## config.mk

```make
export PLATFORM = ihp-sg13g2
export DESIGN_NAME = code_loader
export DESIGN_NICKNAME = d
export VERILOG_FILES = /design/src/rtl/code_loader.sv
export SDC_FILE = /design/constraint.sdc
export NUM_CORES = 1
export LEC_CHECK = 0
export ABC_AREA = 1
export BUFFER_PORTS_ARGS = -buffer_cell sg13g2_buf_2
export CORE_MARGIN = 22
export CORE_UTILIZATION = 35
export CTS_CLUSTER_SIZE = 4
export DETAILED_ROUTE_END_ITERATION = 10
export MAX_ROUTING_LAYER = Metal4
export PLACE_DENSITY = 0.61
export SYNTH_ARGS = -nofsm -noshare
export SYNTH_HDL_FRONTEND = slang
export SYNTH_SLANG_ARGS = --single-unit
```

## constraint.sdc

```tcl
create_clock -name clk -period 1.5 [get_ports clk]
set_input_delay 0.075 -clock clk [delete_from_list [all_inputs] [get_ports clk]]
set_output_delay 0.075 -clock clk [all_outputs]
set_load 0.005 [all_outputs]
```

## src/rtl/code_loader.sv

```systemverilog
// Byte-stream program loader: receives COUNT, N word pairs and an XOR checksum,
// writes the words into the code memory user region and holds the CPU meanwhile.
module code_loader #(
    parameter int BASE_ADDR = 32,
    parameter int MAX_WORDS = 32,
    parameter int TIMEOUT   = 65535
) (
    input  logic        clk,
    input  logic        rst,
    input  logic        start,
    input  logic [7:0]  rx_data,
    input  logic        rx_valid,
    output logic        rx_ready,
    output logic        mem_we,
    output logic [5:0]  mem_waddr,
    output logic [15:0] mem_wdata,
    output logic        cpu_hold,
    output logic        busy,
    output logic        done,
    output logic        error,
    output logic [1:0]  err_code,
    output logic [5:0]  words_loaded
);

    typedef enum logic [2:0] {
        S_IDLE  = 3'd0,
        S_COUNT = 3'd1,
        S_HI    = 3'd2,
        S_LO    = 3'd3,
        S_CSUM  = 3'd4,
        S_DONE  = 3'd5,
        S_ERR   = 3'd6
    } state_t;

    localparam logic [5:0]  BASE_W   = 6'(BASE_ADDR);
    localparam logic [7:0]  MAX_W    = 8'(MAX_WORDS);
    localparam logic [15:0] TO_LAST  = 16'(TIMEOUT - 1);

    localparam logic [1:0]  ERR_NONE  = 2'b00;
    localparam logic [1:0]  ERR_COUNT = 2'b01;
    localparam logic [1:0]  ERR_CSUM  = 2'b10;
    localparam logic [1:0]  ERR_TOUT  = 2'b11;

    state_t       state_q, state_d;
    logic [6:0]   count_q;
    logic [7:0]   hi_q;
    logic [7:0]   xor_q;
    logic [15:0]  to_cnt_q;
    logic [5:0]   words_q;
    logic         we_q;
    logic [5:0]   waddr_q;
    logic [15:0]  wdata_q;
    logic         hold_q;
    logic [1:0]   err_code_q;

    logic         active_s;
    logic         accept_s;
    logic         timeout_s;
    logic         start_go_s;
    logic         count_bad_s;
    logic         last_word_s;
    logic         csum_ok_s;

    always_comb begin
        active_s    = (state_q == S_COUNT) || (state_q == S_HI) ||
                      (state_q == S_LO)    || (state_q == S_CSUM);
        accept_s    = active_s && rx_valid;
        // An accept in the expiry cycle resets the counter instead of aborting.
        timeout_s   = active_s && !rx_valid && (to_cnt_q == TO_LAST);
        start_go_s  = start && ((state_q == S_IDLE) || (state_q == S_DONE) ||
                                (state_q == S_ERR));
        count_bad_s = (rx_data == 8'd0) || (rx_data > MAX_W);
        last_word_s = (({1'b0, words_q} + 7'd1) == count_q);
        csum_ok_s   = (rx_data == xor_q);
    end

    // State register.
    always_ff @(posedge clk) begin
        if (rst) begin
            state_q <= S_IDLE;
        end else begin
            state_q <= state_d;
        end
    end

    // Next-state logic.
    always_comb begin
        state_d = state_q;
        case (state_q)
            S_IDLE, S_DONE, S_ERR: begin
                if (start_go_s) state_d = S_COUNT;
                else            state_d = state_q;
            end
            S_COUNT: begin
                if (accept_s)       state_d = count_bad_s ? S_ERR : S_HI;
                else if (timeout_s) state_d = S_ERR;
                else                state_d = state_q;
            end
            S_HI: begin
                if (accept_s)       state_d = S_LO;
                else if (timeout_s) state_d = S_ERR;
                else                state_d = state_q;
            end
            S_LO: begin
                if (accept_s)       state_d = last_word_s ? S_CSUM : S_HI;
                else if (timeout_s) state_d = S_ERR;
                else                state_d = state_q;
            end
            S_CSUM: begin
                if (accept_s)       state_d = csum_ok_s ? S_DONE : S_ERR;
                else if (timeout_s) state_d = S_ERR;
                else                state_d = state_q;
            end
            default: state_d = S_IDLE;
        endcase
    end

    // Status outputs decoded from the state register.
    always_comb begin
        rx_ready = 1'b0;
        busy     = 1'b0;
        done     = 1'b0;
        error    = 1'b0;
        case (state_q)
            S_COUNT, S_HI, S_LO, S_CSUM: begin
                rx_ready = 1'b1;
                busy     = 1'b1;
            end
            S_DONE:  done  = 1'b1;
            S_ERR:   error = 1'b1;
            default: begin
                rx_ready = 1'b0;
                busy     = 1'b0;
            end
        endcase
    end

    // Datapath: byte capture, checksum, timeout counter and memory write port.
    always_ff @(posedge clk) begin
        if (rst) begin
            count_q    <= 7'd0;
            hi_q       <= 8'd0;
            xor_q      <= 8'd0;
            to_cnt_q   <= 16'd0;
            words_q    <= 6'd0;
            we_q       <= 1'b0;
            waddr_q    <= BASE_W;
            wdata_q    <= 16'd0;
            hold_q     <= 1'b0;
            err_code_q <= ERR_NONE;
        end else begin
            we_q <= 1'b0;
            if (start_go_s) begin
                words_q    <= 6'd0;
                xor_q      <= 8'd0;
                to_cnt_q   <= 16'd0;
                err_code_q <= ERR_NONE;
                hold_q     <= 1'b1;
            end else if (accept_s) begin
                to_cnt_q <= 16'd0;
                case (state_q)
                    S_COUNT: begin
                        if (count_bad_s) begin
                            err_code_q <= ERR_COUNT;
                        end else begin
                            count_q <= rx_data[6:0];
                            xor_q   <= rx_data;
                        end
                    end
                    S_HI: begin
                        hi_q  <= rx_data;
                        xor_q <= xor_q ^ rx_data;
                    end
                    S_LO: begin
                        we_q    <= 1'b1;
                        waddr_q <= BASE_W + words_q;
                        wdata_q <= {hi_q, rx_data};
                        words_q <= words_q + 6'd1;
                        xor_q   <= xor_q ^ rx_data;
                    end
                    S_CSUM: begin
                        if (csum_ok_s) hold_q     <= 1'b0;
                        else           err_code_q <= ERR_CSUM;
                    end
                    default: to_cnt_q <= 16'd0;
                endcase
            end else if (timeout_s) begin
                err_code_q <= ERR_TOUT;
            end else if (active_s) begin
                to_cnt_q <= to_cnt_q + 16'd1;
            end else begin
                to_cnt_q <= to_cnt_q;
            end
        end
    end

    assign mem_we       = we_q;
    assign mem_waddr    = waddr_q;
    assign mem_wdata    = wdata_q;
    assign cpu_hold     = hold_q;
    assign err_code     = err_code_q;
    assign words_loaded = words_q;

endmodule

```

## ihp-sg13g2_excerpts/config.mk

```make
# From ihp-sg13g2/config.mk (excerpt)
# A value set with ?= is a default, which the design's own settings replace.
export DONT_USE_CELLS += \
sg13g2_lgcp_1 \
sg13g2_sighold \
sg13g2_slgcp_1 \
sg13g2_dfrbp_2
export IO_PLACER_V ?= Metal2
export IO_PLACER_H ?= Metal3
export CORE_MARGIN ?= 17.5
export PLACE_DENSITY ?= 0.65
export MIN_ROUTING_LAYER    ?= Metal2
export MAX_ROUTING_LAYER    ?= Metal5
```

## ihp-sg13g2_excerpts/tech.lef

```lef
# From ihp-sg13g2/lef/sg13g2_tech.lef (excerpt)
LAYER Metal1
  TYPE ROUTING ;
  DIRECTION HORIZONTAL ;
  PITCH 0.42 ;
  WIDTH 0.16 ;
END Metal1
LAYER Metal2
  TYPE ROUTING ;
  DIRECTION VERTICAL ;
  PITCH 0.48 ;
  WIDTH 0.20 ;
END Metal2
LAYER Metal3
  TYPE ROUTING ;
  DIRECTION HORIZONTAL ;
  PITCH 0.42 ;
  WIDTH 0.20 ;
END Metal3
LAYER Metal4
  TYPE ROUTING ;
  DIRECTION VERTICAL ;
  PITCH 0.48 ;
  WIDTH 0.20 ;
END Metal4
LAYER Metal5
  TYPE ROUTING ;
  DIRECTION HORIZONTAL ;
  PITCH 0.42 ;
  WIDTH 0.20 ;
END Metal5
# From ihp-sg13g2/lef/sg13g2_stdcell.lef (excerpt)
SITE CoreSite
  CLASS CORE ;
  SIZE 0.48 BY 3.78 ;
END CoreSite
```

## ihp-sg13g2_excerpts/setRC.tcl

```tcl
# From ihp-sg13g2/setRC.tcl (excerpt)
# Resistance in kohm and capacitance in pF, per um of wire. Final timing uses extracted values instead.
set_layer_rc -layer Metal2 -resistance 2.53519E-03 -capacitance 1.69121E-04
set_layer_rc -layer Metal3 -resistance 1.54329E-03 -capacitance 1.82832E-04
set_layer_rc -layer Metal4 -resistance 6.31424E-04 -capacitance 1.66454E-04
set_layer_rc -layer Metal5 -resistance 6.84051E-04 -capacitance 8.57431E-05
set_wire_rc -signal -resistance 2.07259E-03 -capacitance 1.73072E-04
set_wire_rc -clock -resistance 2.48603E-03 -capacitance 1.44812E-04
```

## ihp-sg13g2_excerpts/cells.lib

```liberty
/* An excerpt, not the whole library; the values are those that the flow read. It holds, for a
   selection of cell families, the type with the most total area after synthesis (run 1). Some cells
   of the worst setup path after layout (run 1) are included. Some of that path's arcs have their
   delay table, in full. Other cells, attributes and tables are omitted. */
/* ihp-sg13g2/lib/sg13g2_stdcell_typ_1p20V_25C.lib */
library (sg13g2_stdcell_typ_1p20V_25C) {
  delay_model : table_lookup;
  capacitive_load_unit (1,pf);
  leakage_power_unit : "1pW";
  time_unit : "1ns";
  voltage_unit : "1V";
  input_threshold_pct_fall : 50;
  input_threshold_pct_rise : 50;
  nom_temperature : 25;
  nom_voltage : 1.2;
  output_threshold_pct_fall : 50;
  output_threshold_pct_rise : 50;
  slew_lower_threshold_pct_fall : 20;
  slew_lower_threshold_pct_rise : 20;
  slew_upper_threshold_pct_fall : 80;
  slew_upper_threshold_pct_rise : 80;
  operating_conditions (sg13g2_stdcell_typ_1p20V_25C) {
    process : 1;
    temperature : 25;
    voltage : 1.2;
  }
  lu_table_template (TIMING_DELAY_7x7ds1) {
    variable_1 : input_net_transition;
    variable_2 : total_output_net_capacitance;
  }
  cell (sg13g2_a21oi_1) {
    area : 9.072;
    cell_leakage_power : 114.477;
    pin (Y) {
      direction : "output";
      function : "!((A1*A2)+B1)";
    }
    pin (A1) {
      direction : "input";
      capacitance : 0.00301392;
      rise_capacitance : 0.00298592;
      fall_capacitance : 0.00304192;
    }
    pin (A2) {
      direction : "input";
      capacitance : 0.00304949;
      rise_capacitance : 0.00309582;
      fall_capacitance : 0.00300316;
    }
    pin (B1) {
      direction : "input";
      capacitance : 0.00287829;
      rise_capacitance : 0.0029488;
      fall_capacitance : 0.00280779;
    }
  }
  cell (sg13g2_dfrbpq_1) {
    area : 48.9888;
    cell_leakage_power : 510.516;
    pin (Q) {
      direction : "output";
      function : "IQ";
    }
    pin (CLK) {
      direction : "input";
      capacitance : 0.00276968;
      rise_capacitance : 0.00296935;
      fall_capacitance : 0.00253673;
    }
    pin (D) {
      direction : "input";
      capacitance : 0.00141962;
      rise_capacitance : 0.00140953;
      fall_capacitance : 0.00142972;
    }
    pin (RESET_B) {
      direction : "input";
      capacitance : 0.00508666;
      rise_capacitance : 0.00509659;
      fall_capacitance : 0.00507838;
    }
    ff (IQ,IQN) {
      clear : "RESET_B'";
      clocked_on : "CLK";
      next_state : "D";
    }
  }
  cell (sg13g2_inv_4) {
    area : 10.8864;
    pin (Y) {
      direction : "output";
      function : "!(A)";
      timing () {
        related_pin : "A";
        timing_sense : negative_unate;
        timing_type : combinational;
        cell_fall (TIMING_DELAY_7x7ds1) {
          index_1 ("0.0186, 0.0966, 0.174, 0.3294, 0.6408, 1.263, 2.5074");
          index_2 ("0.001, 0.0936, 0.156, 0.2592, 0.432, 0.72, 1.2");
          values ( \
            "0.0162646, 0.0721143, 0.106943, 0.164463, 0.260761, 0.421334, 0.688736", \
            "0.0319803, 0.117677, 0.155566, 0.214491, 0.310953, 0.471342, 0.73874", \
            "0.0399339, 0.151627, 0.196367, 0.260684, 0.359729, 0.520436, 0.787565", \
            "0.0498548, 0.202455, 0.260076, 0.338028, 0.4494, 0.616963, 0.884761", \
            "0.0632911, 0.277363, 0.355427, 0.458509, 0.59727, 0.791468, 1.07765", \
            "0.0809626, 0.381209, 0.492814, 0.63427, 0.822692, 1.06998, 1.41155", \
            "0.10351, 0.516585, 0.67809, 0.883321, 1.14304, 1.48649, 1.93155" \
          );
        }
      }
    }
    pin (A) {
      direction : "input";
      capacitance : 0.0112211;
      rise_capacitance : 0.0114223;
      fall_capacitance : 0.0110198;
    }
  }
  cell (sg13g2_nand2_1) {
    area : 7.2576;
    cell_leakage_power : 81.2456;
    pin (Y) {
      direction : "output";
      function : "!(A*B)";
    }
    pin (A) {
      direction : "input";
      capacitance : 0.00288593;
      rise_capacitance : 0.00292764;
      fall_capacitance : 0.00284422;
    }
    pin (B) {
      direction : "input";
      capacitance : 0.00297812;
      rise_capacitance : 0.00309603;
      fall_capacitance : 0.0028602;
    }
  }
  cell (sg13g2_nor3_1) {
    area : 9.072;
    pin (Y) {
      direction : "output";
      function : "!(A+B+C)";
      timing () {
        related_pin : "A";
        timing_sense : negative_unate;
        timing_type : combinational;
        cell_fall (TIMING_DELAY_7x7ds1) {
          index_1 ("0.0186, 0.0966, 0.174, 0.3294, 0.6408, 1.263, 2.5074");
          index_2 ("0.001, 0.0234, 0.039, 0.0648, 0.108, 0.18, 0.3");
          values ( \
            "0.0278029, 0.0786997, 0.112268, 0.167292, 0.258999, 0.411497, 0.665395", \
            "0.0590057, 0.125673, 0.161481, 0.217407, 0.309087, 0.461483, 0.715203", \
            "0.0774816, 0.161785, 0.203353, 0.263944, 0.358093, 0.510699, 0.764345", \
            "0.102843, 0.216692, 0.26917, 0.342482, 0.448096, 0.60715, 0.861856", \
            "0.136892, 0.296937, 0.368279, 0.46441, 0.595926, 0.780998, 1.05418", \
            "0.17963, 0.408639, 0.510187, 0.642554, 0.821055, 1.05737, 1.38524", \
            "0.229591, 0.550907, 0.699447, 0.892119, 1.14014, 1.46802, 1.89721" \
          );
        }
      }
    }
    pin (A) {
      direction : "input";
      capacitance : 0.00301098;
      rise_capacitance : 0.00297013;
      fall_capacitance : 0.00305182;
    }
    pin (B) {
      direction : "input";
      capacitance : 0.00302226;
      rise_capacitance : 0.00301265;
      fall_capacitance : 0.00303188;
    }
    pin (C) {
      direction : "input";
      capacitance : 0.00289876;
      rise_capacitance : 0.00297618;
      fall_capacitance : 0.00282134;
    }
  }
  cell (sg13g2_o21ai_1) {
    area : 9.072;
    cell_leakage_power : 126.64;
    pin (Y) {
      direction : "output";
      function : "!((A1+A2)*B1)";
    }
    pin (A1) {
      direction : "input";
      capacitance : 0.00337155;
      rise_capacitance : 0.00346418;
      fall_capacitance : 0.00327892;
    }
    pin (A2) {
      direction : "input";
      capacitance : 0.0033406;
      rise_capacitance : 0.00352754;
      fall_capacitance : 0.00315366;
    }
    pin (B1) {
      direction : "input";
      capacitance : 0.00320963;
      rise_capacitance : 0.00329962;
      fall_capacitance : 0.00311964;
    }
  }
}
```

# The excerpt's cells in the synthesized netlist (run 1)
[synth_cell_usage] cell="dfrbpq_1" n=74 area_um2=3625.2
[synth_cell_usage] cell="a21oi_1" n=66 area_um2=598.8
[synth_cell_usage] cell="o21ai_1" n=49 area_um2=444.5
[synth_cell_usage] cell="nand2_1" n=48 area_um2=348.4
[synth_cell_usage] cell="nor3_1" n=25 area_um2=226.8
[synth_cell_usage] cell="inv_4" n=2 area_um2=21.8
[synth_cell_usage] cell="types not in the excerpt (20)" n=185 area_um2=1529.5
[synth_cell_usage] cell="all cells" n=449 area_um2=6794.9

# Cell delays on the worst setup path of the routed design (run 1)
# Loads are pin plus wire capacitance. Wire resistance can move a delay away from a plain table lookup.
[layout_launch] path_kind="reg-to-reg" launch_clk_at_ns=0.2942
[layout_path_arcs] cell="dfrbpq_2" pins="CLK -> Q" edges="rise -> fall" input_wire_delay_ns=0.0000 input_transition_ns=0.0275 load_pF=0.0138 cell_delay_ns=0.1885
[layout_path_arcs] cell="inv_2" pins="A -> Y" edges="fall -> rise" input_wire_delay_ns=0.0001 input_transition_ns=0.0343 load_pF=0.0109 cell_delay_ns=0.0366
[layout_path_arcs] cell="nor3_1" pins="A -> Y" edges="rise -> fall" input_wire_delay_ns=0.0001 input_transition_ns=0.0312 load_pF=0.0035 cell_delay_ns=0.0388
[layout_path_arcs] cell="nor2b_2" pins="B_N -> Y" edges="fall -> fall" input_wire_delay_ns=0.0000 input_transition_ns=0.0283 load_pF=0.0120 cell_delay_ns=0.0889
[layout_path_arcs] cell="inv_2" pins="A -> Y" edges="fall -> rise" input_wire_delay_ns=0.0002 input_transition_ns=0.0353 load_pF=0.0152 cell_delay_ns=0.0435
[layout_path_arcs] cell="nor2_2" pins="A -> Y" edges="rise -> fall" input_wire_delay_ns=0.0002 input_transition_ns=0.0395 load_pF=0.0133 cell_delay_ns=0.0476
[layout_path_arcs] cell="nor2_2" pins="A -> Y" edges="fall -> rise" input_wire_delay_ns=0.0002 input_transition_ns=0.0363 load_pF=0.0164 cell_delay_ns=0.0915
[layout_path_arcs] cell="inv_4" pins="A -> Y" edges="rise -> fall" input_wire_delay_ns=0.0002 input_transition_ns=0.0864 load_pF=0.0162 cell_delay_ns=0.0433
[layout_path_arcs] cell="nor3_2" pins="A -> Y" edges="fall -> rise" input_wire_delay_ns=0.0001 input_transition_ns=0.0288 load_pF=0.0146 cell_delay_ns=0.1340
[layout_path_arcs] cell="nand2_2" pins="B -> Y" edges="rise -> fall" input_wire_delay_ns=0.0001 input_transition_ns=0.1273 load_pF=0.0210 cell_delay_ns=0.1149
[layout_path_arcs] cell="nor2_2" pins="A -> Y" edges="fall -> rise" input_wire_delay_ns=0.0002 input_transition_ns=0.0842 load_pF=0.0144 cell_delay_ns=0.1025
[layout_path_arcs] cell="nand2_2" pins="B -> Y" edges="rise -> fall" input_wire_delay_ns=0.0002 input_transition_ns=0.0787 load_pF=0.0156 cell_delay_ns=0.0869
[layout_path_arcs] cell="nor2_2" pins="A -> Y" edges="fall -> rise" input_wire_delay_ns=0.0002 input_transition_ns=0.0612 load_pF=0.0182 cell_delay_ns=0.1066
[layout_path_arcs] cell="nand2_2" pins="B -> Y" edges="rise -> fall" input_wire_delay_ns=0.0001 input_transition_ns=0.0962 load_pF=0.0110 cell_delay_ns=0.0817
[layout_path_arcs] cell="nor2b_2" pins="A -> Y" edges="fall -> rise" input_wire_delay_ns=0.0001 input_transition_ns=0.0528 load_pF=0.0068 cell_delay_ns=0.0578
[layout_path_arcs] cell="nor3_2" pins="B -> Y" edges="rise -> fall" input_wire_delay_ns=0.0000 input_transition_ns=0.0507 load_pF=0.0020 cell_delay_ns=0.0384
[layout_capture] arrival_time_ns=1.5978 required_ns=1.6760 setup_slack_ns=0.0782

==> results.toml, run 1 <==
[outcome]
status = "finished with violations"
failed_checks = "fanout limit"

[layout]
nets = 638
fillers = 1153
num_antenna_cells = 0
layout_commonest_cell = "tiehi"
layout_common_cells = "tiehi (74), a21oi_1 (66), dfrbpq_1 (65)"
drive_gt1_share_pct = 17.46
final_util_pct = 46.89
synthToLayoutAreaGrowth_pct = 30.71

[timing]
worst_pin_slew_ns = 0.2283
fin_crit_sh_pct = 94.79
finClkSkew_ns = 0.006631
relSlewSlack_pct = 90.89
max_freq_ghz = 0.7033
drv_slew = 0
setup_slack_ns = 0.07822
fanout_violations = 1
hold_violations = 0
fin_crit_ns = 1.422
setup_viol = 0

[worst_setup_path]
arrival_ns = 1.60
required_ns = 1.68
critPathCaptureType = "flip-flop"
crit_path_start_kind = "flip-flop"
crit_fanout = 4
r2r_slack_ns = 0.08
critPathKind = "reg2reg"

[power_and_ir_drop]
pwr-share-comb_pct = 15.0
leakagePower_uw = 0.6699
ir_drop_mv = 6.581
clkPwrFrac_pct = 36.8
p_per_area_nw_per_um2 = 695.5
internal-power_uw = 4841
swShare_pct = 21.61
p_sw_uw = 1335
share_seq_of_total_power_pct = 48.1

[cts]
clk_path_buf_depth = 2
cts.sinks = 74
numCtsBuffers = 17
cts_tree = "done"
cts.reportedPaths.clkPinSlew_ns = 0.03
cts_root_buffer = "buf_8"
cts_max_level = 4
clock_latency_ns = 0.29

[die]
io_pins = 48
core_um2 = 18940
die_w_um = 183.3
nWellTaps = 0
fp.dieH_um = 183.3
initial_core_util_pct = 35.87
fp-row-count = 36
fp.dieArea_um2 = 33610

[logic_synthesis]
synth.cell_area_um2 = 6795
yosysSeqAreaShare_pct = 53.35
synthCells = 449
yosys_warnings = 1
synth_seq_cells = 74
synth_cell_types = 26
synth_area_leaders = "dfrbpq_1 (53%), a21oi_1 (8.8%), o21ai_1 (6.5%)"
synth.top_cell.area_share_pct = 53.35
synth_largest_area_cell = "dfrbpq_1"
synth.avg_cell_area_um2 = 15.13

[detailed_routing]
drtPass1Iterations = 4
viasPerCell = 5.316
antenna_left = 0
wl_per_cell_um = 20.97
drc = 0
drt-initial-drc-count = 101
wl_um = 13210
dr_total_vias = 3349

[place]
place_ws_ns = 0.01899
gp_congestion = 0.5918
portBuffers = 47
dp_hpwl_um = 10370

[flow_run]
cap_violations = 0

[global_route]
grt_pass1_wl_um = 20730
antenna_found_initial = 0
grt_max_degree = 17
track_usage_pct = 7.480
grt_pass1_vias = 3388
grt-ovfl-total = 0

[hold_path]
min_path_type = "in2reg"
## per-layer routing
| layer | track usage (%) | wire [um] |
|---|---|---|
| Metal5 | - | 0 |
| Metal4 | 0.02686 | 251 |
| Metal3 | 8.417 | 5754 |
| Metal2 | 13.71 | 7204 |
## logic make-up (layout without fill, tap and decap cells)
group	after synthesis	after routing	share of synthesized area (%)
other	1	74	0.1068
XOR/XNOR	16	16	3.418
AND/OR/NAND/NOR	161	161	20.16
AO/OA/AOI/OAI	118	118	15.97
buffers and inverters	79	187	6.996
flip-flops	74	74	53.35
## sequential cells by signal, indices dropped and copies added, names as in the netlist
name	count
err_code	2
xor_q	8
words_loaded	6
count_q	7
cpu_hold	1
mem_we	1
mem_waddr	6
hi_q	8
state_q	3
to_cnt_q	16
mem_wdata	16
## synth_stat cells (all sizes together)
cell and n:
dfrbpq 74, a21oi 67, inv 62, nand2 52
nor2 50, o21ai 49, nor3 30, buf 17
xnor2 15, nand3 9, nor2b 9, nand4 7
nand2b 2, a21o 1, a221oi 1, and2 1
nor4 1, tiehi 1, xor2 1
## cell type report
type / count / area (um^2) / share of cell area, %
multi-input combinational: 295 / 2705 / 30.46
timing repair buffer: 102 / 858.2 / 9.663
clock inverter: 6 / 32.66 / 0.3677
tie: 74 / 537.1 / 6.047
inverter: 62 / 357.4 / 4.025
sequential: 74 / 3642 / 41.00
clock buffer: 17 / 749.3 / 8.437
## through the flow
stage	cell area, um^2	cells	total power (uW)	hold slack, ns	TNS (ns)
3_3_place_gp	7969	598	3856	0.2764	0
2_1_floorplan	7325	522	3552	0.1868	0
4_1_cts	8767	622	6179	0.004213	0
6_report	8881	630	6177	0.01331	0
3_5_place_dp	7969	598	3880	0.2764	0
5_1_grt	8881	630	6415	0.01862	-0.06111
## path summary, 6_finish.rpt
check	from	endpoint	cells after the start
setup / recovery	to_cnt_q[4]	to_cnt_q[8]	15
hold reg to reg	mem_wdata[7]	mem_wdata[7]	2
hold / removal	rx_data[2]	count_q[2]	3
setup reg to reg	to_cnt_q[4]	to_cnt_q[8]	15
## power groups by stage
stage                     Combinational (uW)  Clock (uW)  Sequential, uW
after CTS                                897        2310            2970
after global placement                   870           0            2990
after floorplan                          571           0            2980
final                                    927        2280            2970
after detailed placement                 888           0            2990
after global routing                    1030        2400            2990
## worst max-delay path: stages, from the launching register on
cell and delay [ns]:
dfrbpq_2 0.19, inv_2 0.04, nor3_1 0.04, nor2b_2 0.09, inv_2 0.04, nor2_2 0.05
nor2_2 0.09, inv_4 0.04, nor3_2 0.13, nand2_2 0.11, nor2_2 0.10, nand2_2 0.09
nor2_2 0.11, nand2_2 0.08, nor2b_2 0.06, nor3_2 0.04
## timing repair
item	in CTS	in global routing
hold endpoints to repair	3	0
setup endpoints to repair	0	27
hold buffers	1	0
setup buffers	0	8
gates resized for setup	0	23
No activity file was read; power rests on OpenSTA's default activity.
==> run 2, diff against run 1 <==
CAP_MARGIN = 30   (was default)
CORE_MARGIN = 20   (was 22)
PLACE_DENSITY = 0.57   (was 0.61)
==> run 2 against run 1 <==
  * The run still ends with fanout limit unresolved
  * Largest cell class unchanged
  * Utilization up 0.39 points
  * Clock-buffer cell count unchanged
  * Die area is 4.3% lower
  * Sequential share of layout area decreased by 0.22 points
  * Clock skew fell by 0.0030 ns
  * Total power down 0.27%
  * Final cell count is 0.16% lower
  * Fmax about the same
  * Sequential cell count is the same
  * Sequential power is essentially flat
  * Setup slack barely moved
  * Routed wire length fell by 2.0%
==> results.toml, run 2 (synthesized netlist as in run 1, its figures left out) <==
[outcome]
status = "finished with violations"
failed_checks = "fanout limit"

[worst_setup_path]
crit_top_cell = "nor2_2"
arrival_ns = 1.60
critPathKind = "reg2reg"
critPathCaptureType = "flip-flop"
slowest_stage = "dfrbpq_2"
max_stage_delay_ns = 0.20
crit_fanout = 4
required_ns = 1.68
cp_top_family = "simple AND/OR/NAND/NOR gates"
crit_path_start_kind = "flip-flop"
crit_chain = "inv_1 -> a21oi_2 -> nor2_2 -> nor2_2 -> inv_4 -> nor3_2 -> nand2_2 -> nor2_2 -> nand2_2 -> nor2_2 -> nand2_2 -> nor2b_2 -> nor3_2"
worst-path-buf-inv = 2

[detailed_routing]
wl_per_cell_um = 20.59
drc = 0
dr_total_vias = 3239
viasPerCell = 5.149
drt-initial-drc-count = 117
drtPass1Iterations = 4
antenna_left = 0
wl_um = 12950

[power_and_ir_drop]
ir_drop_mv = 30.68
leakagePower_uw = 0.6674
internal-power_uw = 4840
pwr-share-comb_pct = 14.8
swShare_pct = 21.41
p_sw_uw = 1319
clkPwrFrac_pct = 37.0
p_per_area_nw_per_um2 = 690.2
share_seq_of_total_power_pct = 48.3

[die]
fp.dieH_um = 179.3
nWellTaps = 0
core_um2 = 18880
fp-row-count = 36
initial_core_util_pct = 36.00
io_pins = 48
fp.dieArea_um2 = 32160
die_w_um = 179.3

[global_route]
grt_pass1_wl_um = 20000
grt_max_degree = 17
grt-busiest-layer = "Metal2"
grt_util_metal4_pct = 0
track_usage_pct = 7.675
antenna_found_initial = 0
grt-ovfl-total = 0
grt_pass1_vias = 3330
metal3_usage_pct = 9.374
use_metal2_pct = 13.15

[place]
dp_hpwl_um = 10060
place_ws_ns = 0.005662
place_inst = 600
gp_congestion = 0.5940
portBuffers = 47

[hold_path]
min_path_type = "in2reg"

[timing]
fanout_violations = 1
setup_slack_ns = 0.07803
setup_viol = 0
fin_setup_tns_ns = 0
fin_crit_ns = 1.422
fin_crit_sh_pct = 94.80
hold_violations = 0
worst_pin_slew_ns = 0.2117
max_freq_ghz = 0.7033
finClkSkew_ns = 0.003672
holdWs_ns = 0.02357
drv_slew = 0
relSlewSlack_pct = 91.56
rsz0062_at_grt = "yes"

[flow_run]
cap_violations = 0

[layout]
layout_commonest_cell = "tiehi"
num_antenna_cells = 0
drive_gt1_share_pct = 18.44
fillers = 1131
nets = 637
synthToLayoutAreaGrowth_pct = 31.35
multi_input_area_um2 = 2713
layout_common_cells = "tiehi (74), a21oi_1 (66), dfrbpq_1 (66)"
regArea_um2 = 3640
fin_cells = 629

[cts]
cts_root_buffer = "buf_8"
numCtsBuffers = 17
hold_buffers = 0
clk_path_buf_depth = 2
cts_tree = "done"
cts_max_level = 4
clock_latency_ns = 0.29
cts.reportedPaths.clkPinSlew_ns = 0.03
cts.sinks = 74
[run 2: changes by cell type in the layout (fill, tap and decap cells not counted), sizes merged]
cell / change
dlygate4sd3: -1
[run 2: metrics by stage]
stage	total power, uW	util [%]	cell area, um^2
after floorplan	3552	-	7325
after global placement	3868	42.50	8023
after detailed placement	3884	42.58	8038
after CTS	6197	46.73	8822
after global routing	6426	47.28	8925
final	6160	47.28	8925
[run 2: power groups by stage]
stage                     clock (uW)  combinational, uW  sequential, uW
after CTS                       2330                900            2970
final                           2280                909            2970
after global placement             0                882            2990
after global routing            2410               1030            2990
after detailed placement           0                892            2990
after floorplan                    0                571            2980
[run 2: per-layer routing]
metal	vias to the layer above	wire length, um
Metal2	1395	6875
Metal1	1813	-
Metal3	31	5913
Metal4	0	160
Metal5	-	0
[run 2: path summary, 6_finish.rpt]
check | slack, ns | cells after the start | to | start
worst max-delay path | 0.08 | 13 | to_cnt_q[8] | state_q[1]
worst min-delay path | 0.02 | 3 | count_q[3] | rx_data[3]
worst max register to register | 0.08 | 13 | to_cnt_q[8] | state_q[1]
worst min register to register | 0.29 | 2 | err_code[0] | err_code[0]
[run 2: area by class of cell]
cell class,instances,area share (%)
clock inverters,6,0.3659
inverters,62,4.025
tie cells,74,6.017
flip-flops and latches,74,40.78
multi-input cells,295,30.39
clock buffers,17,8.396
repair buffers,101,10.02
[run 2: tightest hold or removal path, stage by stage]
cell and delay (ns):
buf_2 0.09, inv_1 0.06, a21oi_1 0.06
[run 2: what timing repair did]
item,CTS,global route
endpoints found under the setup margin,2,29
pin swaps,0,9
gates resized for setup,1,23
gates cloned,0,0
setup buffers,0,6
==> run 3, diff against run 2 <==
clock period = 1.55 ns   (was 1.5 ns; I/O delays follow)
==> run 3 against run 2 <==
  * The run still ends with fanout limit unresolved
  * Via count down 2.2%
  * Critical path type unchanged
  * Sequential share of layout area is 0.41 points higher
  * Clock skew fell by 0.00077 ns
==> results.toml, run 3 (synthesized netlist as in run 1, its figures left out) <==
[cts]
cts_max_level = 4
numCtsBuffers = 17
clk_path_buf_depth = 2
cts.sinks = 74
cts_tree = "done"
clock_latency_ns = 0.29
cts.reportedPaths.clkPinSlew_ns = 0.03
cts_root_buffer = "buf_8"

[die]
fp.dieArea_um2 = 32160
io_pins = 48
initial_core_util_pct = 36.00
fp-row-count = 36
core_um2 = 18880
nWellTaps = 0
fp.dieH_um = 179.3
die_w_um = 179.3

[power_and_ir_drop]
leakagePower_uw = 0.6667
p_per_area_nw_per_um2 = 673.1
ir_drop_mv = 7.532

[timing]
setup_viol = 0
fin_crit_sh_pct = 93.38
fanout_violations = 1
worst_pin_slew_ns = 0.2162
fin_crit_ns = 1.447
finClkSkew_ns = 0.002907
hold_violations = 0
max_freq_ghz = 0.6909
relSlewSlack_pct = 91.38
drv_slew = 0

[place]
place_inst = 591
gp_congestion = 0.5981
dp_hpwl_um = 9878
portBuffers = 47

[detailed_routing]
wl_metal4_um = 79
metal3WireLength_um = 5698
antenna_left = 0
viasPerCell = 5.116
wl_per_cell_um = 20.38
dr_total_vias = 3167
drc = 0
wl_metal2_um = 6838
wl_um = 12620
drtPass1Iterations = 4
drt-initial-drc-count = 106

[global_route]
grt-busiest-layer = "Metal2"
metal3_usage_pct = 9.121
grt_pass1_vias = 3346
grt_max_degree = 17
track_usage_pct = 7.774
use_metal2_pct = 13.81
antenna_found_initial = 0
grt_util_metal4_pct = 0
grt_pass1_wl_um = 20170
grt-ovfl-total = 0

[layout]
fin_cells = 619
drive_gt1_share_pct = 17.29
nets = 627
num_antenna_cells = 0
final_util_pct = 46.67
layout_commonest_cell = "tiehi"
layout_common_cells = "tiehi (74), dfrbpq_1 (72), a21oi_1 (66)"
synthToLayoutAreaGrowth_pct = 29.67

[worst_setup_path]
arrival_ns = 1.61
critPathCaptureType = "flip-flop"
crit_path_start_kind = "flip-flop"
crit_fanout = 5
critPathKind = "reg2reg"
required_ns = 1.72

[outcome]
failed_checks = "fanout limit"
status = "finished with violations"

[hold_path]
min_path_type = "in2reg"

[flow_run]
cap_violations = 0
## run 3: cell types whose count changed in the layout (fill, tap and decap cells not counted), moves of 2 or more
| cell | change |
|---|---|
| buf_1 | -12 |
| dfrbpq_1 | +6 |
| dfrbpq_2 | -6 |
| buf_2 | +4 |
| inv_1 | +4 |
| inv_2 | -4 |
| buf_8 | -2 |
## run 3: metal layers
metal / part of all wire [%] / vias up
Metal5: 0 / -
Metal3: 45 / 34
Metal2: 54 / 1339
Metal1: - / 1794
Metal4: 0.63 / 0
## run 3: final timing paths
kind	startpoint	to	slack [ns]	cells after the start
max	state_q[2]	to_cnt_q[8]	0.10	12
min	rx_data[4]	count_q[4]	0.01	3
max reg2reg	state_q[2]	to_cnt_q[8]	0.10	12
min reg2reg	mem_waddr[1]	mem_waddr[1]	0.28	2
## run 3: worst max-delay path: stages (launching register included)
cell      delay, ns
dfrbpq_1       0.24
inv_4          0.06
nor3_2         0.11
nor2_2         0.09
nor2_2         0.10
inv_4          0.05
nor3_2         0.12
nand2_2        0.10
nor2_2         0.10
nand2_2        0.10
nor2_2         0.11
a21oi_1        0.09
nor3_2         0.07
## run 3: final cells by class
class / count / area, um^2
Timing Repair Buffer: 91 / 798.3
Inverter: 62 / 352.0
Tie cell: 74 / 537.1
Clock inverter: 6 / 32.66
Multi-Input combinational cell: 295 / 2713
Sequential cell: 74 / 3629
Clock buffer: 17 / 749.3
Fill cell: 1164 / 10070
## run 3: repair_timing
action / in CTS / in global routing
endpoints found under the setup margin: 0 / 26
hold buffers: 1 / 0
resized for setup: 0 / 17
setup buffers: 0 / 4
endpoints found under the hold margin: 3 / 0
## run 3: report_power, final
part,switching (uW),internal [uW]
Clock,654,1550
Sequential,67.7,2800
Combinational,544,307
## run 3: metrics by stage
stage          hold slack [ns]  total power, uW  setup TNS (ns)  cell area [um^2]  setup WS, ns
2_1_floorplan           0.1893             3438               0              7325        0.1795
3_3_place_gp            0.2756             3719               0              7934       0.05201
3_5_place_dp            0.2777             3731               0              7934       0.03517
4_1_cts               0.003298             5961               0              8733       0.02327
5_1_grt                0.02082             6191        -0.01250              8811      -0.01040
6_report               0.01219             5931               0              8811        0.1026
